This run uses the ASAP7 PDK with modified .lib files. The gates' delay, capacitance and power values were changed, so the results differ from those of the original ASAP7. The other PDK files (.lef, .gds, wire RC) are unchanged.

`config.mk`:
```
export PLATFORM = asap7
export DESIGN_NAME = button_event
export DESIGN_NICKNAME = d
export VERILOG_FILES = /design/src/rtl/button_event.sv
export SDC_FILE = /design/constraint.sdc
export NUM_CORES = 1
export LEC_CHECK = 0
export BUFFER_PORTS_ARGS = -buffer_cell BUFx2_ASAP7_75t_R
export CORE_ASPECT_RATIO = 0.75
export CORE_MARGIN = 1.5
export CORE_UTILIZATION = 25
export CORNER = WC
export DETAILED_ROUTE_END_ITERATION = 10
export SLEW_MARGIN = 40
export SYNTH_ARGS = -nofsm -noshare
export SYNTH_HDL_FRONTEND = slang
export SYNTH_SLANG_ARGS = --single-unit
export WC_NLDM_LIB_FILES = /design/modified/asap7sc7p5t_AO_RVT_SS_nldm_211120.lib /design/modified/asap7sc7p5t_INVBUF_RVT_SS_nldm_220122.lib /design/modified/asap7sc7p5t_OA_RVT_SS_nldm_211120.lib /design/modified/asap7sc7p5t_SIMPLE_RVT_SS_nldm_211120.lib /design/modified/asap7sc7p5t_SEQ_RVT_SS_nldm_220123.lib
```
`constraint.sdc`:
```
# times in ps, capacitances in fF
create_clock -name clk -period 610 [get_ports clk]
set_input_delay 61 -clock clk [delete_from_list [all_inputs] [get_ports clk]]
set_output_delay 61 -clock clk [all_outputs]
set_load 5 [all_outputs]
```
`src/rtl/button_event.sv`:
```
// Turns the debounced button level into one-cycle click, double-click,
// long-press and auto-repeat pulses, timed by a local 1 ms tick.
module button_event #(
  parameter int sim     = 0,
  parameter int LONG_MS = 1000,
  parameter int DBL_MS  = 300,
  parameter int RPT_MS  = 200
) (
  input  logic       clk,
  input  logic       reset,
  input  logic       in,
  output logic       click,
  output logic       dbl_click,
  output logic       long_press,
  output logic       rpt,        // auto-repeat pulse ("repeat" is reserved in SV)
  output logic [7:0] event_cnt
);

  localparam logic [16:0] DIV_LAST = (sim != 0) ? 17'd31 : 17'd99999;
  localparam logic [10:0] LONG_T   = 11'(LONG_MS);
  localparam logic [10:0] DBL_T    = 11'(DBL_MS);
  localparam logic [10:0] RPT_T    = 11'(RPT_MS);
  localparam logic [10:0] MS_MAX   = 11'h7ff;

  localparam logic [2:0] IDLE   = 3'd0;
  localparam logic [2:0] PRESS1 = 3'd1;
  localparam logic [2:0] WAIT2  = 3'd2;
  localparam logic [2:0] PRESS2 = 3'd3;
  localparam logic [2:0] LONG   = 3'd4;

  logic [16:0] presc;
  logic        tick;
  logic        in_q, in_qq;
  logic        rise, fall;
  logic [2:0]  state, state_nxt;
  logic [10:0] ms_cnt;
  logic        click_nxt, dbl_nxt, long_nxt, rpt_nxt, restart;
  logic [7:0]  cnt_inc;

  assign tick = (presc == DIV_LAST);
  assign rise = in_q & ~in_qq;
  assign fall = ~in_q & in_qq;

  // Edges take priority over timer expiry in every state.
  always_comb begin
    state_nxt = state;
    click_nxt = 1'b0;
    dbl_nxt   = 1'b0;
    long_nxt  = 1'b0;
    rpt_nxt   = 1'b0;
    restart   = 1'b0;
    case (state)
      IDLE: begin
        if (rise) state_nxt = PRESS1;
      end
      PRESS1: begin
        if (fall) state_nxt = WAIT2;
        else if (ms_cnt == LONG_T) begin
          state_nxt = LONG;
          long_nxt  = 1'b1;
        end
      end
      WAIT2: begin
        if (rise) state_nxt = PRESS2;
        else if (ms_cnt == DBL_T) begin
          state_nxt = IDLE;
          click_nxt = 1'b1;
        end
      end
      PRESS2: begin
        if (fall) begin
          state_nxt = IDLE;
          dbl_nxt   = 1'b1;
        end else if (ms_cnt == LONG_T) begin
          state_nxt = LONG;
          click_nxt = 1'b1;
          long_nxt  = 1'b1;
        end
      end
      LONG: begin
        if (fall) state_nxt = IDLE;
        else if (ms_cnt == RPT_T) begin
          rpt_nxt = 1'b1;
          restart = 1'b1;
        end
      end
      default: state_nxt = IDLE;
    endcase
    cnt_inc = {7'd0, click_nxt} + {7'd0, dbl_nxt} + {7'd0, long_nxt};
  end

  // Input history resets high so a button held through reset never looks like a press.
  always_ff @(posedge clk) begin
    if (!reset) begin
      presc      <= '0;
      in_q       <= 1'b1;
      in_qq      <= 1'b1;
      state      <= IDLE;
      ms_cnt     <= '0;
      click      <= 1'b0;
      dbl_click  <= 1'b0;
      long_press <= 1'b0;
      rpt        <= 1'b0;
      event_cnt  <= '0;
    end else begin
      presc      <= tick ? 17'd0 : presc + 17'd1;
      in_q       <= in;
      in_qq      <= in_q;
      state      <= state_nxt;
      if ((state_nxt != state) || restart) ms_cnt <= '0;
      else if (tick && (ms_cnt != MS_MAX)) ms_cnt <= ms_cnt + 11'd1;
      click      <= click_nxt;
      dbl_click  <= dbl_nxt;
      long_press <= long_nxt;
      rpt        <= rpt_nxt;
      event_cnt  <= event_cnt + cnt_inc;
    end
  end

endmodule
```
`asap7_excerpts/config.mk`:
```
# Some lines of asap7/config.mk
# A value set with ?= is a default, which the design's own settings replace.
export DONT_USE_CELLS          = *x1p*_ASAP7* *xp*_ASAP7*
export DONT_USE_CELLS          += SDF* ICG*
export PLACE_DENSITY ?= 0.60
export MIN_ROUTING_LAYER       ?= M2
export MIN_CLK_ROUTING_LAYER   ?= M4
export MAX_ROUTING_LAYER       ?= M7
```
`asap7_excerpts/tech.lef`:
```
# Some lines of asap7/lef/asap7_tech_1x_201209.lef
LAYER M1
  TYPE ROUTING ;
  DIRECTION VERTICAL ;
  PITCH 0.036 ;
  WIDTH 0.018 ;
END M1
LAYER M2
  TYPE ROUTING ;
  DIRECTION HORIZONTAL ;
  WIDTH 0.018 ;
  PITCH 0.045 0.036 ;
END M2
LAYER M3
  TYPE ROUTING ;
  DIRECTION VERTICAL ;
  PITCH 0.036 ;
  WIDTH 0.018 ;
END M3
LAYER M4
  TYPE ROUTING ;
  DIRECTION HORIZONTAL ;
  PITCH 0.048 ;
  WIDTH 0.024 ;
END M4
LAYER M5
  TYPE ROUTING ;
  DIRECTION VERTICAL ;
  PITCH 0.048 ;
  WIDTH 0.024 ;
END M5
LAYER M6
  TYPE ROUTING ;
  DIRECTION HORIZONTAL ;
  PITCH 0.064 ;
  WIDTH 0.032 ;
END M6
LAYER M7
  TYPE ROUTING ;
  DIRECTION VERTICAL ;
  PITCH 0.064 ;
  WIDTH 0.032 ;
  TYPE ROUTING ;
  DIRECTION VERTICAL ;
END M7
# Some lines of asap7/lef/asap7sc7p5t_28_R_1x_220121a.lef
SITE asap7sc7p5t
  CLASS CORE ;
  SIZE 0.054 BY 0.270 ;
END asap7sc7p5t
```
`asap7_excerpts/setRC.tcl`:
```
# Some lines of asap7/setRC.tcl
# Resistance in kohm and capacitance in fF, per um of wire. Final timing uses extracted values instead.
set_layer_rc -layer M2 -resistance 4.62311E-02 -capacitance 1.84542E-01
set_layer_rc -layer M3 -resistance 3.63251E-02 -capacitance 1.53955E-01
set_layer_rc -layer M4 -resistance 2.03083E-02 -capacitance 1.89434E-01
set_layer_rc -layer M5 -resistance 1.93005E-02 -capacitance 1.71593E-01
set_layer_rc -layer M6 -resistance 1.18619E-02 -capacitance 1.76146E-01
set_layer_rc -layer M7 -resistance 1.25311E-02 -capacitance 1.47030E-01
set_wire_rc -signal -resistance 3.23151E-02 -capacitance 1.73323E-01
set_wire_rc -clock -resistance 5.13971E-02 -capacitance 1.44549E-01
```
`asap7_excerpts/modified/cells.lib`:
```
/* modified .lib (not the original values) */
/* An excerpt, not the whole library; the values are the modified ones that the flow read. It holds,
   for a selection of cell families, the type with the most total area after synthesis of run 1. It
   also covers part of the worst setup path after layout of run 1. Delay tables are given for some
   arcs of that path, cut to the rows and columns near its slews and loads. Where several tables fit
   an arc's edges, the slowest sets its delay; tables that set no delay on this path are left out.
   Further tables are examples, with their first few index points only. Units and nominal
   conditions, the same in each file, are given once. Everything else is left out. */
/* /design/modified/asap7sc7p5t_AO_RVT_SS_nldm_211120.lib (modified) */
library (asap7sc7p5t_AO_RVT_SS_nldm_211120) {
  delay_model : table_lookup;
  capacitive_load_unit (1,ff);
  leakage_power_unit : "1pW";
  time_unit : "1ps";
  voltage_unit : "1V";
  nom_voltage : 0.63;
  lu_table_template (delay_template_7x7_x1) {
    variable_1 : input_net_transition;
    variable_2 : total_output_net_capacitance;
  }
  cell (AO21x1_ASAP7_75t_R) {
    area : 0.08748;
    leakage_power () {
      value : 1866.82;
    }
    pin (Y) {
      direction : output;
      function : "(A1 * A2) + (B)";
      max_capacitance : 46.08;
      timing () {
        related_pin : "B";
        timing_sense : positive_unate;
        timing_type : combinational;
        when : "(!A1 * A2)";
        cell_rise (delay_template_7x7_x1) {
          index_1 ("20, 40");
          index_2 ("0.72, 1.44, 2.88, 5.76");
          values ( \
            "24.7536, 29.6275, 38.9952, 57.3276", \
            "30.37, 35.3132, 44.6916, 63.0787" \
          );
        }
      }
    }
    pin (A1) {
      direction : input;
      capacitance : 0.622552;
    }
    pin (A2) {
      direction : input;
      capacitance : 0.639185;
    }
    pin (B) {
      direction : input;
      capacitance : 0.640261;
    }
  }
}
/* /design/modified/asap7sc7p5t_INVBUF_RVT_SS_nldm_220122.lib (modified) */
library (asap7sc7p5t_INVBUF_RVT_SS_nldm_211120) {
  lu_table_template (delay_template_7x7_x1) {
    variable_1 : input_net_transition;
    variable_2 : total_output_net_capacitance;
  }
  cell (BUFx2_ASAP7_75t_R) {
    area : 0.0729;
    leakage_power () {
      value : 2206.5;
    }
    pin (Y) {
      direction : output;
      function : "A";
      max_capacitance : 92.16;
      timing () {
        related_pin : "A";
        timing_sense : positive_unate;
        timing_type : combinational;
        cell_rise (delay_template_7x7_x1) {
          index_1 ("5, 10, 20");
          index_2 ("1.44, 2.88");
          values ( \
            "26.3597, 32.0812", \
            "28.4085, 34.1556", \
            "32.2888, 37.984" \
          );
        }
      }
    }
    pin (A) {
      direction : input;
      capacitance : 0.49637;
    }
  }
  cell (INVx1_ASAP7_75t_R) {
    area : 0.04374;
    leakage_power () {
      value : 954.663;
    }
    pin (Y) {
      direction : output;
      function : "!A";
      max_capacitance : 46.08;
      timing () {
        related_pin : "A";
        timing_sense : negative_unate;
        timing_type : combinational;
        cell_rise (delay_template_7x7_x1) {
          index_1 ("5, 10");
          index_2 ("0.72, 1.44, 2.88");
          values ( \
            "6.65714, 9.79761, 15.9987", \
            "7.84269, 11.0048, 17.213" \
          );
        }
      }
    }
    pin (A) {
      direction : input;
      capacitance : 0.706095;
    }
  }
}
/* /design/modified/asap7sc7p5t_OA_RVT_SS_nldm_211120.lib (modified) */
library (asap7sc7p5t_OA_RVT_SS_nldm_211120) {
  lu_table_template (delay_template_7x7_x1) {
    variable_1 : input_net_transition;
    variable_2 : total_output_net_capacitance;
  }
  cell (OAI21x1_ASAP7_75t_R) {
    area : 0.11664;
    leakage_power () {
      value : 1641.92;
    }
    pin (Y) {
      direction : output;
      function : "(!A1 * !A2) + (!B)";
      max_capacitance : 46.08;
      timing () {
        related_pin : "A1";
        timing_sense : negative_unate;
        timing_type : combinational;
        cell_rise (delay_template_7x7_x1) {
          index_1 ("5, 10");
          index_2 ("0.72, 1.44, 2.88");
          values ( \
            "10.2762, 13.456, 19.718", \
            "11.2356, 14.4003, 20.7073" \
          );
        }
      }
    }
    pin (A1) {
      direction : input;
      capacitance : 0.98711;
    }
    pin (A2) {
      direction : input;
      capacitance : 0.839392;
    }
    pin (B) {
      direction : input;
      capacitance : 1.12086;
    }
  }
}
/* /design/modified/asap7sc7p5t_SIMPLE_RVT_SS_nldm_211120.lib (modified) */
library (asap7sc7p5t_SIMPLE_RVT_SS_nldm_211120) {
  lu_table_template (delay_template_7x7_x1) {
    variable_1 : input_net_transition;
    variable_2 : total_output_net_capacitance;
  }
  power_lut_template (power_template_7x7_x1) {
    variable_1 : input_transition_time;
    variable_2 : total_output_net_capacitance;
  }
  cell (AND2x2_ASAP7_75t_R) {
    area : 0.08748;
    pin (Y) {
      direction : output;
      function : "(A * B)";
      max_capacitance : 92.16;
      timing () {
        related_pin : "B";
        timing_sense : positive_unate;
        timing_type : combinational;
        cell_rise (delay_template_7x7_x1) {
          index_1 ("5, 10, 20");
          index_2 ("1.44, 2.88, 5.76");
          values ( \
            "31.3568, 37.7232, 48.9371", \
            "33.1993, 39.5632, 50.741", \
            "36.8059, 43.1524, 54.3693" \
          );
        }
      }
    }
    pin (A) {
      direction : input;
      capacitance : 0.411696;
    }
    pin (B) {
      direction : input;
      capacitance : 0.451157;
    }
  }
  cell (AND3x1_ASAP7_75t_R) {
    area : 0.08748;
    leakage_power () {
      value : 1251.47;
    }
    pin (Y) {
      direction : output;
      function : "(A * B * C)";
      max_capacitance : 46.08;
      internal_power () {
        related_pin : "C";
        rise_power (power_template_7x7_x1) {
          index_1 ("5, 10");
          index_2 ("0.72, 1.44, 2.88");
          values ( \
            "0.0945021, 0.0980138, 0.101625", \
            "0.0922468, 0.0956805, 0.0992877" \
          );
        }
      }
    }
    pin (A) {
      direction : input;
      capacitance : 0.504775;
    }
    pin (B) {
      direction : input;
      capacitance : 0.470242;
    }
    pin (C) {
      direction : input;
      capacitance : 0.469516;
    }
  }
  cell (FAx1_ASAP7_75t_R) {
    area : 0.20412;
    leakage_power () {
      value : 3276.44;
    }
    pin (CON) {
      direction : output;
      function : "(!A * !B) + (!A * !CI) + (!B * !CI)";
      max_capacitance : 46.08;
      timing () {
        related_pin : "CI";
        timing_sense : negative_unate;
        timing_type : combinational;
        when : "(A * !B)";
        cell_fall (delay_template_7x7_x1) {
          index_1 ("20, 40");
          index_2 ("0.72, 1.44, 2.88");
          values ( \
            "20.6515, 26.0344, 36.743", \
            "26.2943, 31.7546, 42.2142" \
          );
        }
      }
    }
    pin (SN) {
      direction : output;
      function : "(A * B * !CI) + (A * !B * CI) + (!A * B * CI) + (!A * !B * !CI)";
      max_capacitance : 46.08;
    }
    pin (A) {
      direction : input;
      capacitance : 2.08496;
    }
    pin (B) {
      direction : input;
      capacitance : 2.28131;
    }
    pin (CI) {
      direction : input;
      capacitance : 1.73116;
    }
  }
  cell (NAND2x1_ASAP7_75t_R) {
    area : 0.08748;
    leakage_power () {
      value : 887.313;
    }
    pin (Y) {
      direction : output;
      function : "(!A) + (!B)";
      max_capacitance : 46.08;
      timing () {
        related_pin : "A";
        timing_sense : negative_unate;
        timing_type : combinational;
        cell_fall (delay_template_7x7_x1) {
          index_1 ("40, 80");
          index_2 ("0.72, 1.44, 2.88");
          values ( \
            "19.0594, 23.3267, 30.8977", \
            "24.2587, 29.8957, 39.1883" \
          );
        }
      }
      internal_power () {
        related_pin : "B";
        rise_power (power_template_7x7_x1) {
          index_1 ("5, 10");
          index_2 ("0.72, 1.44");
          values ( \
            "0.133157, 0.137322", \
            "0.127688, 0.132904" \
          );
        }
      }
    }
    pin (A) {
      direction : input;
      capacitance : 0.813911;
    }
    pin (B) {
      direction : input;
      capacitance : 0.813511;
    }
  }
  cell (NOR2x1_ASAP7_75t_R) {
    area : 0.08748;
    leakage_power () {
      value : 1514.83;
    }
    pin (Y) {
      direction : output;
      function : "(!A * !B)";
      max_capacitance : 46.08;
      timing () {
        related_pin : "A";
        timing_sense : negative_unate;
        timing_type : combinational;
        cell_rise (delay_template_7x7_x1) {
          index_1 ("5, 10, 20");
          index_2 ("0.72, 1.44");
          values ( \
            "12.5502, 16.7353", \
            "14.0191, 18.2353", \
            "16.562, 20.8096" \
          );
        }
      }
    }
    pin (A) {
      direction : input;
      capacitance : 0.789772;
    }
    pin (B) {
      direction : input;
      capacitance : 0.802749;
    }
  }
  cell (OR2x2_ASAP7_75t_R) {
    area : 0.08748;
    pin (Y) {
      direction : output;
      function : "(A) + (B)";
      max_capacitance : 92.16;
      timing () {
        related_pin : "B";
        timing_sense : positive_unate;
        timing_type : combinational;
        cell_fall (delay_template_7x7_x1) {
          index_1 ("10, 20, 40");
          index_2 ("1.44, 2.88, 5.76");
          values ( \
            "31.6551, 36.2505, 43.827", \
            "34.1395, 38.7457, 46.3237", \
            "39.6319, 44.2016, 51.7395" \
          );
        }
      }
    }
    pin (A) {
      direction : input;
      capacitance : 0.463573;
    }
    pin (B) {
      direction : input;
      capacitance : 0.477085;
    }
  }
  cell (OR3x1_ASAP7_75t_R) {
    area : 0.08748;
    leakage_power () {
      value : 1610.33;
    }
    pin (Y) {
      direction : output;
      function : "(A) + (B) + (C)";
      max_capacitance : 46.08;
    }
    pin (A) {
      direction : input;
      capacitance : 0.538195;
    }
    pin (B) {
      direction : input;
      capacitance : 0.500685;
    }
    pin (C) {
      direction : input;
      capacitance : 0.501196;
    }
  }
  cell (XNOR2x2_ASAP7_75t_R) {
    area : 0.16038;
    leakage_power () {
      value : 2656.77;
    }
    pin (Y) {
      direction : output;
      function : "(A * B) + (!A * !B)";
      max_capacitance : 92.16;
      timing () {
        related_pin : "B";
        timing_sense : negative_unate;
        timing_type : combinational;
        when : "!A";
        cell_rise (delay_template_7x7_x1) {
          index_1 ("20, 40");
          index_2 ("1.44, 2.88");
          values ( \
            "36.4891, 40.568", \
            "40.8761, 44.962" \
          );
        }
      }
    }
    pin (A) {
      direction : input;
      capacitance : 0.775884;
    }
    pin (B) {
      direction : input;
      capacitance : 0.73856;
    }
  }
}
/* /design/modified/asap7sc7p5t_SEQ_RVT_SS_nldm_220123.lib (modified) */
library (asap7sc7p5t_SEQ_RVT_SS_nldm_220123) {
  lu_table_template (delay_template_7x7) {
    variable_1 : input_net_transition;
    variable_2 : total_output_net_capacitance;
  }
  power_lut_template (passive_power_template_7x1) {
    variable_1 : input_transition_time;
  }
  cell (DFFHQNx1_ASAP7_75t_R) {
    area : 0.2916;
    leakage_power () {
      value : 2707.49;
    }
    pin (QN) {
      direction : output;
      function : "IQN";
      max_capacitance : 46.08;
      timing () {
        related_pin : "CLK";
        timing_sense : non_unate;
        timing_type : rising_edge;
        cell_rise (delay_template_7x7) {
          index_1 ("20, 40, 80");
          index_2 ("1.44, 2.88, 5.76");
          values ( \
            "58.2284, 67.1128, 82.1051", \
            "63.0551, 71.9393, 86.9288", \
            "70.4106, 79.2971, 94.288" \
          );
        }
      }
    }
    pin (CLK) {
      direction : input;
      capacitance : 0.455571;
      internal_power () {
        when : "(!D * !QN)";
        fall_power (passive_power_template_7x1) {
          index_1 ("5, 10");
          values ( \
            "0.460328, 0.458183" \
          );
        }
      }
    }
    pin (D) {
      direction : input;
      capacitance : 0.535221;
    }
    ff (IQN,IQNN) {
      clocked_on : "CLK";
      next_state : "!D";
    }
  }
}
```
The following results are with the modified .lib, not the original.
The excerpt's cells in the synthesized netlist of run 1
instances and area
  cell              number  total area (um2)
  DFFHQNx1          45      13.122
  AND3x1            29      2.537
  NAND2x1           21      1.837
  XNOR2x2           10      1.604
  INVx1             34      1.487
  OR3x1             14      1.225
  AND2x2            8       0.700
  NOR2x1            8       0.700
  OAI21x1           6       0.700
  AO21x1            6       0.525
  BUFx2             7       0.510
  OR2x2             4       0.350
  FAx1              1       0.204
  other types (20)  62      6.998
  all cells         255     32.499

Slew, load and delay along the final worst setup path of run 1
With extracted wires. A load is pins plus wire; the timer also models wire resistance, so a delay can differ from the table's value at that load.

start of the path
  kind = register to register
  launch clock arrival = 88.8 ps

arc by arc
  cell      timing arc  edge in and out  wire delay to the input (ps)  input transition (ps)  fanout  output load (fF)  cell delay (ps)
  DFFHQNx1  CLK -> QN   rise -> rise     0.0                           40.6                   7       5.41              84.8
  NAND2x1   A -> Y      rise -> fall     0.8                           68.0                   1       0.62              22.0
  OR5x1     E -> Y      fall -> fall     0.1                           22.1                   2       1.14              68.7
  OR5x1     C -> Y      fall -> fall     0.1                           27.1                   2       2.27              74.6
  AOI21x1   A1 -> Y     fall -> rise     0.2                           38.5                   1       0.67              20.6
  AO21x1    B -> Y      rise -> rise     0.0                           30.9                   1       1.97              36.0
  FAx1      CI -> CON   rise -> fall     0.2                           35.0                   3       2.38              37.1
  OR3x1     C -> Y      fall -> fall     0.1                           53.5                   4       2.68              57.3
  OR2x2     B -> Y      fall -> fall     0.4                           34.8                   3       2.00              39.9
  OR3x1     C -> Y      fall -> fall     0.2                           18.2                   2       1.34              44.6
  XNOR2x2   B -> Y      fall -> rise     0.1                           22.2                   1       0.47              34.2
  AND2x2    B -> Y      rise -> rise     0.0                           10.1                   1       0.60              29.5

at the end point
  arrival time = 640.5 ps
  data required time = 685.4 ps
  slack = 44.9 ps

The following results are with the modified .lib, not the original.
==> results.toml, run 1 <==
[drt]
vias_per_cell = 6.272
totalWireLength_um = 518
vias = 2120
dr.pass1.iters = 4
drt_iter0_drc = 46
ant_nets = 0
drc_errors = 0
wl_per_cell_um = 1.533

[cts]
cts-htree-levels = 2
worstSkewPairLatency_ps = 90
cts_resized = 0
clk_path_buf_depth = 2
cts_made_buffers = 5
cts_tree = "done"
clock_sinks = 45
hold_buffers = 1
clkTransAtPathRegs_ps = 42
cts-root-buf = "BUFx4"
postCtsSetupBuffers = 0

[layout]
area_growth_pct = 10.45
fin_util = 0.2814
final_layout_size_suffix_gt1_frac = 0.2556
nFillCells = 588
num_antenna_cells = 0
fin_nets = 270

[worst_setup_path]
r2r-end = "event_cnt[7]"
critical_path.top_delay_family = "simple AND/OR/NAND/NOR gates"
arrival_ps = 640
worstPathMaxFanout = 7
startpoint_type = "flop"
crit_chain = "NAND2x1 -> OR5x1 -> OR5x1 -> AOI21x1 -> AO21x1 -> FAx1 -> OR3x1 -> OR2x2 -> OR3x1 -> XNOR2x2 -> AND2x2"
critPathCaptureType = "flop"
required_ps = 685
reg2reg_slack_ps = 45
reg2reg_from = "ms_cnt[6]"
r2r_cells = 11
crit_slowest_cell = "DFFHQNx1"
crit_buf_inv = 0
max_stage_delay_ps = 85
path_class = "flop to flop"

[timing]
setup_viol = 0
slew_headroom = 0.5894
fin_skew_ps = 5.342
rsz0062_at_grt = "false"
fmax_ghz = 1.770
finalMaxSlewViolations = 0
period_share = 0.9263
tns_ps = 0
layout_min_cycle_time_ps = 565.1
hold_viol_final = 0
tightest_slew_ps = 131.4

[global_routing]
grt_pass1_wl_um = 874
overflow = 0
grt_util_all_layers = 0.03154
grt_max_degree = 26
grt_pass1_vias = 1976

[synthesis]
synth_top_area_cell = "DFFHQNx1"
synth_top_area_frac = 0.4038
synth-main-ff-cell = "DFFHQNx1"
yosys-top-cells-count = "DFFHQNx1, INVx1, AND3x1"
ys_seq_elements = 45
yosysWarnings = 1
syn_area_per_cell_um2 = 0.1274
synth_seq_area_share = 0.4038
syn_inst = 255
yosysMostFrequentCell = "DFFHQNx1"
synth_nets = 259
synthTopCellsByArea = "DFFHQNx1, AND3x1, NAND2x1"
async_reset_ff_frac = 0
netlist_area_um2 = 32.50
synth_cell_type_count = 33

[run]
cap_viol_max_count = 0

[floorplan]
ios = 15
die_h_um = 12.87
rows = 36
core_um2 = 127.5
die_area_um2 = 208.1
start_util = 0.2548
die_w_um = 16.17

[min_path]
hp-start = "in"
min_delay_path_depth = 4
hold_class = "input port to flop"
hold_end = "in_q"

[place]
gp_congestion = 0.5024
dp_hpwl_um = 376.3
io_buffers = 14

[run_status]
outcome = "completed"

[power_and_ir_drop]
ir_drop_v = 0.001044
total_power_mw = 0.1194
pwr_density_cell_nw_per_um2 = 3325
p_leak_nw = 446.5
## cell usage in the layout (no fill, tap or decap), drive strengths merged
master / instances
AND2: 9
AND3: 35
AND4: 15
AND5: 1
AO21: 6
AO32: 1
AOI21: 4
BUF: 23
DFFHQN: 45
FA: 1
INV: 34
NAND2: 22
NAND3: 1
NOR2: 8
NOR3: 1
OA21: 4
OA211: 4
OAI21: 6
OR2: 5
OR3: 14
OR4: 7
OR5: 6
XNOR2: 11
XOR2: 3
## where the power goes
part | total, mW | switching [mW] | internal [mW]
sequential | 0.0713 | 0.000938 | 0.0703
clock | 0.0438 | 0.0223 | 0.0214
combinational | 0.00428 | 0.00202 | 0.00194
## area by class of cell
cell class / instances / area, um2 / area share
clock buffer: 7 / 1.064 / 0.02965
sequential: 45 / 13.12 / 0.3656
timing repair buffer: 16 / 1.181 / 0.03290
tap: 72 / 2.100 / 0.05849
inverter: 34 / 1.487 / 0.04143
multi-input combinational: 164 / 16.94 / 0.4720
## state kept, by name (all words and copies together), names as in the netlist
signal      flops
dbl_click       1
click           1
long_press      1
rpt             1
in_q            1
presc          17
state           3
event_cnt       8
ms_cnt         11
in_qq           1
## worst reg2reg max path: cells and delay by family, from the launching register on
family,cells,stage delay [ps]
AND/OR/NAND/NOR,7,338
adder cells (fa/ha/maj),1,37
flip-flops,1,85
AO/OA/AOI/OAI,2,57
XOR/XNOR,1,34
## cells by family (layout without fill, tap and decap cells)
logic type | count (synthesis) | in the layout | share of synthesized area
adder cells (fa/ha/maj) | 1 | 1 | 0.006281
flip-flops | 45 | 45 | 0.4038
AO/OA/AOI/OAI | 25 | 25 | 0.08255
XOR/XNOR | 14 | 14 | 0.06954
buffers and inverters | 46 | 57 | 0.07492
AND/OR/NAND/NOR | 124 | 124 | 0.3629
## how the worst max path moves through the flow
stage	startpoint	to	slack (ps)	cells past startpoint
floorplan	ms_cnt[8]	event_cnt[7]	52	12
global placement	ms_cnt[6]	event_cnt[7]	53	11
detailed placement	ms_cnt[6]	event_cnt[7]	47	11
CTS	ms_cnt[6]	event_cnt[7]	43	11
global route	ms_cnt[6]	event_cnt[7]	26	11
finish	ms_cnt[6]	event_cnt[7]	45	11
## stage by stage
stage	hold WS [ps]	cell area (um2)	instances	setup slack, ps
after floorplan	63.85	32.50	255	52.20
after CTS	20.73	35.90	338	42.96
after detailed placement	70.40	34.76	330	46.58
final	22.95	35.90	338	44.94
after global routing	19.51	35.90	338	26.49
after global placement	68.63	34.76	330	53.15
## per-layer routing
layer	global-route usage	vias to the layer above	share of wire	wire length, um
M1	-	884	-	-
M2	0.07753	1137	0.46	240
M3	0.05348	81	0.43	221
M4	0.01350	18	0.081	42
M5	0.01067	0	0.029	15
M6	0	0	0	0
M7	0	-	0	0
No activity file was read; power rests on OpenSTA's default activity.
==> run 2: changes to the inputs <==
--- a/config.mk
+++ b/config.mk
@@ -5,11 +5,13 @@
 export SDC_FILE = /design/constraint.sdc
 export NUM_CORES = 1
 export LEC_CHECK = 0
+export ABC_AREA = 1
 export BUFFER_PORTS_ARGS = -buffer_cell BUFx2_ASAP7_75t_R
 export CORE_ASPECT_RATIO = 0.75
 export CORE_MARGIN = 1.5
 export CORE_UTILIZATION = 25
 export CORNER = WC
+export CTS_BUF_LIST = BUFx16f_ASAP7_75t_R
 export DETAILED_ROUTE_END_ITERATION = 10
 export SLEW_MARGIN = 40
 export SYNTH_ARGS = -nofsm -noshare
The following results are with the modified .lib, not the original.
==> run 2 against run 1 <==
Sequential share of layout area shrank 7.4 points. Synthesized cell count grew 30%. Hold slack gained 19 ps. Non-clock buffer count grew 1. Clock skew shrank 1.9 ps. Cell count grew 28%. Via count grew 11%. Critical endpoint is now event_cnt[6]. Largest power group unchanged. Highest routed layer unchanged.
==> results.toml, run 2 <==
[run_status]
outcome = "completed"

[floorplan]
core_um2 = 156.9
die_w_um = 17.59
ios = 15
start_util = 0.2543
die_h_um = 13.94
die_area_um2 = 245.1
rows = 40

[cts]
cts-root-buf = "BUFx16f"
clkTransAtPathRegs_ps = 17
cts_made_buffers = 5
clock_sinks = 45
cts_resized = 0
cts_tree = "done"
postCtsSetupBuffers = 0
cts-htree-levels = 2
hold_buffers = 0
worstSkewPairLatency_ps = 60
clk_path_buf_depth = 2

[global_routing]
overflow = 0
grt_pass1_vias = 2278
grt_util_all_layers = 0.02992
grt_max_degree = 15
grt_pass1_wl_um = 990

[layout]
area_growth_pct = 12.79
final_layout_size_suffix_gt1_frac = 0.2153
fin_nets = 356
largest-register = "presc"
layout_common_cells = "INVx1, DFFHQNx1, OAI21x1"
final_common_cell = "INVx1"
largest_register_ffs = 17
stdcell_count = 433
top_regs = "presc x17, ms_cnt x11, event_cnt x8"
num_antenna_cells = 0
fin_util = 0.2868
nFillCells = 710

[place]
io_buffers = 14
dp_hpwl_um = 458.1
place_inst = 425
gp_congestion = 0.5133

[drt]
vias = 2358
ant_nets = 0
wl_per_cell_um = 1.307
drc_errors = 0
vias_per_cell = 5.446
totalWireLength_um = 566
dr.pass1.iters = 2
drt_iter0_drc = 22

[timing]
slew_headroom = 0.6456
setup_viol = 0
hold_viol_final = 0
rsz0062_at_grt = "false"
fin_skew_ps = 3.454
fmax_ghz = 1.779
layout_min_cycle_time_ps = 562.2
tns_ps = 0
tightest_slew_ps = 113.4
period_share = 0.9216
whs_ps = 41.59
finalMaxSlewViolations = 0

[worst_setup_path]
worstPathMaxFanout = 3
required_ps = 654
critPathCaptureType = "flop"
startpoint_type = "flop"
arrival_ps = 606
crit_start = "ms_cnt[0]"
path_class = "flop to flop"
reg2reg_from = "ms_cnt[0]"

[min_path]
hp-start = "in"
hold_class = "input port to flop"

[synthesis]
ys_seq_elements = 45
synth_cell_type_count = 31
synthTopCellsByArea = "DFFHQNx1, OAI21x1, INVx1"
synth-main-ff-cell = "DFFHQNx1"
yosys-top-cells-count = "INVx1, DFFHQNx1, OAI21x1"
syn_inst = 331
synth_nets = 335
netlist_area_um2 = 39.89
yosysMostFrequentCell = "INVx1"
async_reset_ff_frac = 0
synth_seq_area_share = 0.3289
yosysWarnings = 1
synth_top_area_frac = 0.3289
synth_top_area_cell = "DFFHQNx1"
syn_area_per_cell_um2 = 0.1205

[run]
cap_viol_max_count = 0

[power_and_ir_drop]
p_leak_nw = 554.0
pwr_density_cell_nw_per_um2 = 3168
ir_drop_v = 0.001339
run 2: power by group:
part | internal, mW | total [mW] | leakage [nW] | switching [mW]
clock network | 0.0361 | 0.0625 | 43.8 | 0.0263
registers | 0.0713 | 0.0719 | 99.1 | 0.000509
logic | 0.00287 | 0.00814 | 411 | 0.00486
run 2: cell families after synthesis:
kind of cell             synth area share
adder cells (fa/ha/maj)          0.005117
buffers and inverters              0.1038
flip-flops                         0.3289
AO/OA/AOI/OAI                      0.1433
XOR/XNOR                          0.04825
AND/OR/NAND/NOR                    0.3706
run 2: layer usage:
layer,routed length [um],track usage
M2,273,0.07656
M3,253,0.05396
M4,26,0.006783
M5,12,0.008966
M6,0,0
M7,0,0
run 2: area by class of cell:
cell class / count / area [um2] / area share
inverter: 84 / 3.718 / 0.08263
timing repair buffer: 17 / 1.429 / 0.03176
tap: 80 / 2.333 / 0.05185
multi-input combinational: 199 / 22.63 / 0.5029
clock buffer: 5 / 1.604 / 0.03564
sequential: 45 / 13.12 / 0.2916
clock inverter: 3 / 0.1604 / 0.003564
run 2: critical path, stage by stage (launching register included):
cell and delay, ps:
DFFHQNx1 72, NAND2x2 37, NOR3x1 31, NAND3x2 45
OAI22x1 25, XOR2x2 37, XOR2x2 41, NOR2x1 20
FAx1 45, NOR2x1 30, INVx1 20, NOR2x1 20
INVx1 15, NOR2x1 18, INVx1 13, OR3x1 29
AND3x1 44
run 2: final timing paths:
check	depth (start not counted)	endpoint	slack, ps
hold / removal	2	in_q	42
hold reg to reg	1	in_qq	62
setup / recovery	16	event_cnt[6]	48
setup reg to reg	16	event_cnt[6]	48
run 2: metrics by stage:
stage / cell area (um2) / power, mW / setup slack [ps]
6_report: 44.99 / 0.1426 / 47.81
5_1_grt: 44.99 / 0.1463 / 19.95
4_1_cts: 44.99 / 0.1440 / 45.40
3_5_place_dp: 43.23 / 0.08215 / 44.91
3_3_place_gp: 42.82 / 0.08111 / 57.50
2_1_floorplan: 39.89 / 0.08097 / 71.78
==> run 3: changes to the inputs <==
--- a/config.mk
+++ b/config.mk
@@ -6,7 +6,7 @@
 export NUM_CORES = 1
 export LEC_CHECK = 0
 export ABC_AREA = 1
-export BUFFER_PORTS_ARGS = -buffer_cell BUFx2_ASAP7_75t_R
+export BUFFER_PORTS_ARGS = -buffer_cell BUFx4_ASAP7_75t_R
 export CORE_ASPECT_RATIO = 0.75
 export CORE_MARGIN = 1.5
 export CORE_UTILIZATION = 25
The following results are with the modified .lib, not the original.
==> run 3 against run 2 <==
Global-route usage barely moved. Clock skew increased by 0.56 ps. Hold slack improved by 12 ps. Sequential cell count stayed put. Fmax rose by 0.38%. Clock power about the same. Critical path type unchanged. Critical endpoint is now event_cnt[7]. Largest cell class unchanged. Highest routed layer unchanged.
==> results.toml, run 3 (synthesized netlist as in run 2, its figures left out) <==
[worst_setup_path]
critPathCaptureType = "flop"
worstPathMaxFanout = 3
path_class = "flop to flop"
arrival_ps = 608
required_ps = 658
r2r_cells = 17
reg2reg_slack_ps = 50
startpoint_type = "flop"
r2r-end = "event_cnt[7]"
reg2reg_from = "ms_cnt[0]"

[cts]
cts_tree = "done"
clk_path_buf_depth = 2
clock_sinks = 45
hold_buffers = 0
cts_made_buffers = 5
cts_resized = 0
cts-htree-levels = 2
postCtsSetupBuffers = 0
clkTransAtPathRegs_ps = 17
cts-root-buf = "BUFx16f"
worstSkewPairLatency_ps = 61

[global_routing]
overflow = 0
grt_max_degree = 15
grt_pass1_wl_um = 992
grt_pass1_vias = 2302
grt_util_all_layers = 0.02991

[layout]
top_regs = "presc x17, ms_cnt x11, event_cnt x8"
num_antenna_cells = 0
area_growth_pct = 13.74
largest_register_ffs = 17
final_common_cell = "INVx1"
largest-register = "presc"
fin_nets = 356
layout_common_cells = "INVx1, DFFHQNx1, OAI21x1"
nFillCells = 670
final_layout_size_suffix_gt1_frac = 0.2188

[timing]
hold_viol_final = 0
layout_min_cycle_time_ps = 560.1
rsz0062_at_grt = "false"
setup_viol = 0
tightest_slew_ps = 113.5
tns_ps = 0
fin_skew_ps = 4.014
period_share = 0.9182
finalMaxSlewViolations = 0
slew_headroom = 0.6453
fmax_ghz = 1.785

[power_and_ir_drop]
pwr_density_cell_nw_per_um2 = 3149
seqPwrFrac = 0.503
p_sw_frac = 0.2241
clkPwrFrac = 0.439
total_power_mw = 0.1429
pwr-share-comb = 0.058
ir_drop_v = 0.001116
p_int_mw = 0.1103
p_sw_mw = 0.03202
p_leak_nw = 582.6

[drt]
drc_errors = 0
vias_per_cell = 5.528
totalWireLength_um = 567
drt_iter0_drc = 33
wl_m2_um = 275
wl_m3_um = 250
vias = 2388
ant_nets = 0
wl_m4_um = 32
wl_per_cell_um = 1.313
dr.pass1.iters = 2

[run]
cap_viol_max_count = 0

[floorplan]
ios = 15
core_um2 = 156.9
start_util = 0.2543
rows = 40
die_area_um2 = 245.1
die_w_um = 17.59
die_h_um = 13.94

[place]
io_buffers = 14
gp_congestion = 0.5144
dp_hpwl_um = 457.9

[min_path]
hp-start = "reset"
hold_end = "in_qq"
min_delay_path_depth = 2
hold_class = "input port to flop"

[run_status]
outcome = "completed"
run 3: per-stage QoR:
step / hold WS (ps) / setup slack, ps / cells / area (um2) / utilization
floorplan: 61.03 / 71.78 / 331 / 39.89 / -
global placement: 62.18 / 58.91 / 422 / 43.23 / 0.2756
detailed placement: 63.69 / 48.07 / 425 / 43.64 / 0.2782
CTS: 53.01 / 48.67 / 432 / 45.37 / 0.2892
global route: 52.74 / 19.75 / 432 / 45.37 / 0.2892
finish: 53.13 / 49.93 / 432 / 45.37 / 0.2892
run 3: worst max-delay path: stages, from the launching register on:
cell and delay, ps:
DFFHQNx1 73, NAND2x2 37, NOR3x1 31, NAND3x2 45, OAI22x1 25, XOR2x2 44
XOR2x2 34, NOR2x1 23, FAx1 36, NOR2x1 25, INVx1 17, NOR2x1 21
INVx1 15, NOR2x1 19, INVx1 12, OR3x1 46, AOI21x1 20, OA21x2 24
run 3: routing by layer:
| metal | GRT usage | share of wire | vias to the layer above |
|---|---|---|---|
| M7 | 0 | 0 | - |
| M6 | 0 | 0 | 0 |
| M5 | 0.007969 | 0.014 | 0 |
| M4 | 0.007106 | 0.056 | 7 |
| M3 | 0.05519 | 0.44 | 61 |
| M2 | 0.07556 | 0.49 | 1278 |
| M1 | - | - | 1042 |
run 3: power by group through the flow:
stage / Combinational (mW) / Sequential, mW / Clock (mW)
floorplan: 0.00713 / 0.0738 / 0
CTS: 0.00835 / 0.0719 / 0.0639
detailed placement: 0.00834 / 0.0739 / 0
global route: 0.00869 / 0.0719 / 0.0661
finish: 0.00824 / 0.0719 / 0.0627
global placement: 0.00732 / 0.0739 / 0
run 3: worst max-delay path by stage:
stage | startpoint | to | slack, ps | depth (start not counted)
floorplan | ms_cnt[0] | event_cnt[7] | 72 | 17
global placement | ms_cnt[0] | event_cnt[7] | 59 | 17
detailed placement | ms_cnt[0] | event_cnt[7] | 48 | 17
CTS | ms_cnt[0] | event_cnt[6] | 49 | 16
global route | ms_cnt[0] | event_cnt[6] | 20 | 16
finish | ms_cnt[0] | event_cnt[7] | 50 | 17
run 3: final cells by class:
cell class | instances | area, um2 | share of cell area
clock inverters | 2 | 0.1312 | 0.002892
flip-flops and latches | 45 | 13.12 | 0.2892
repair buffers | 17 | 1.837 | 0.04049
well taps | 80 | 2.333 | 0.05141
multi-input cells | 199 | 22.63 | 0.4987
inverters | 84 | 3.718 | 0.08194
clock buffers | 5 | 1.604 | 0.03535
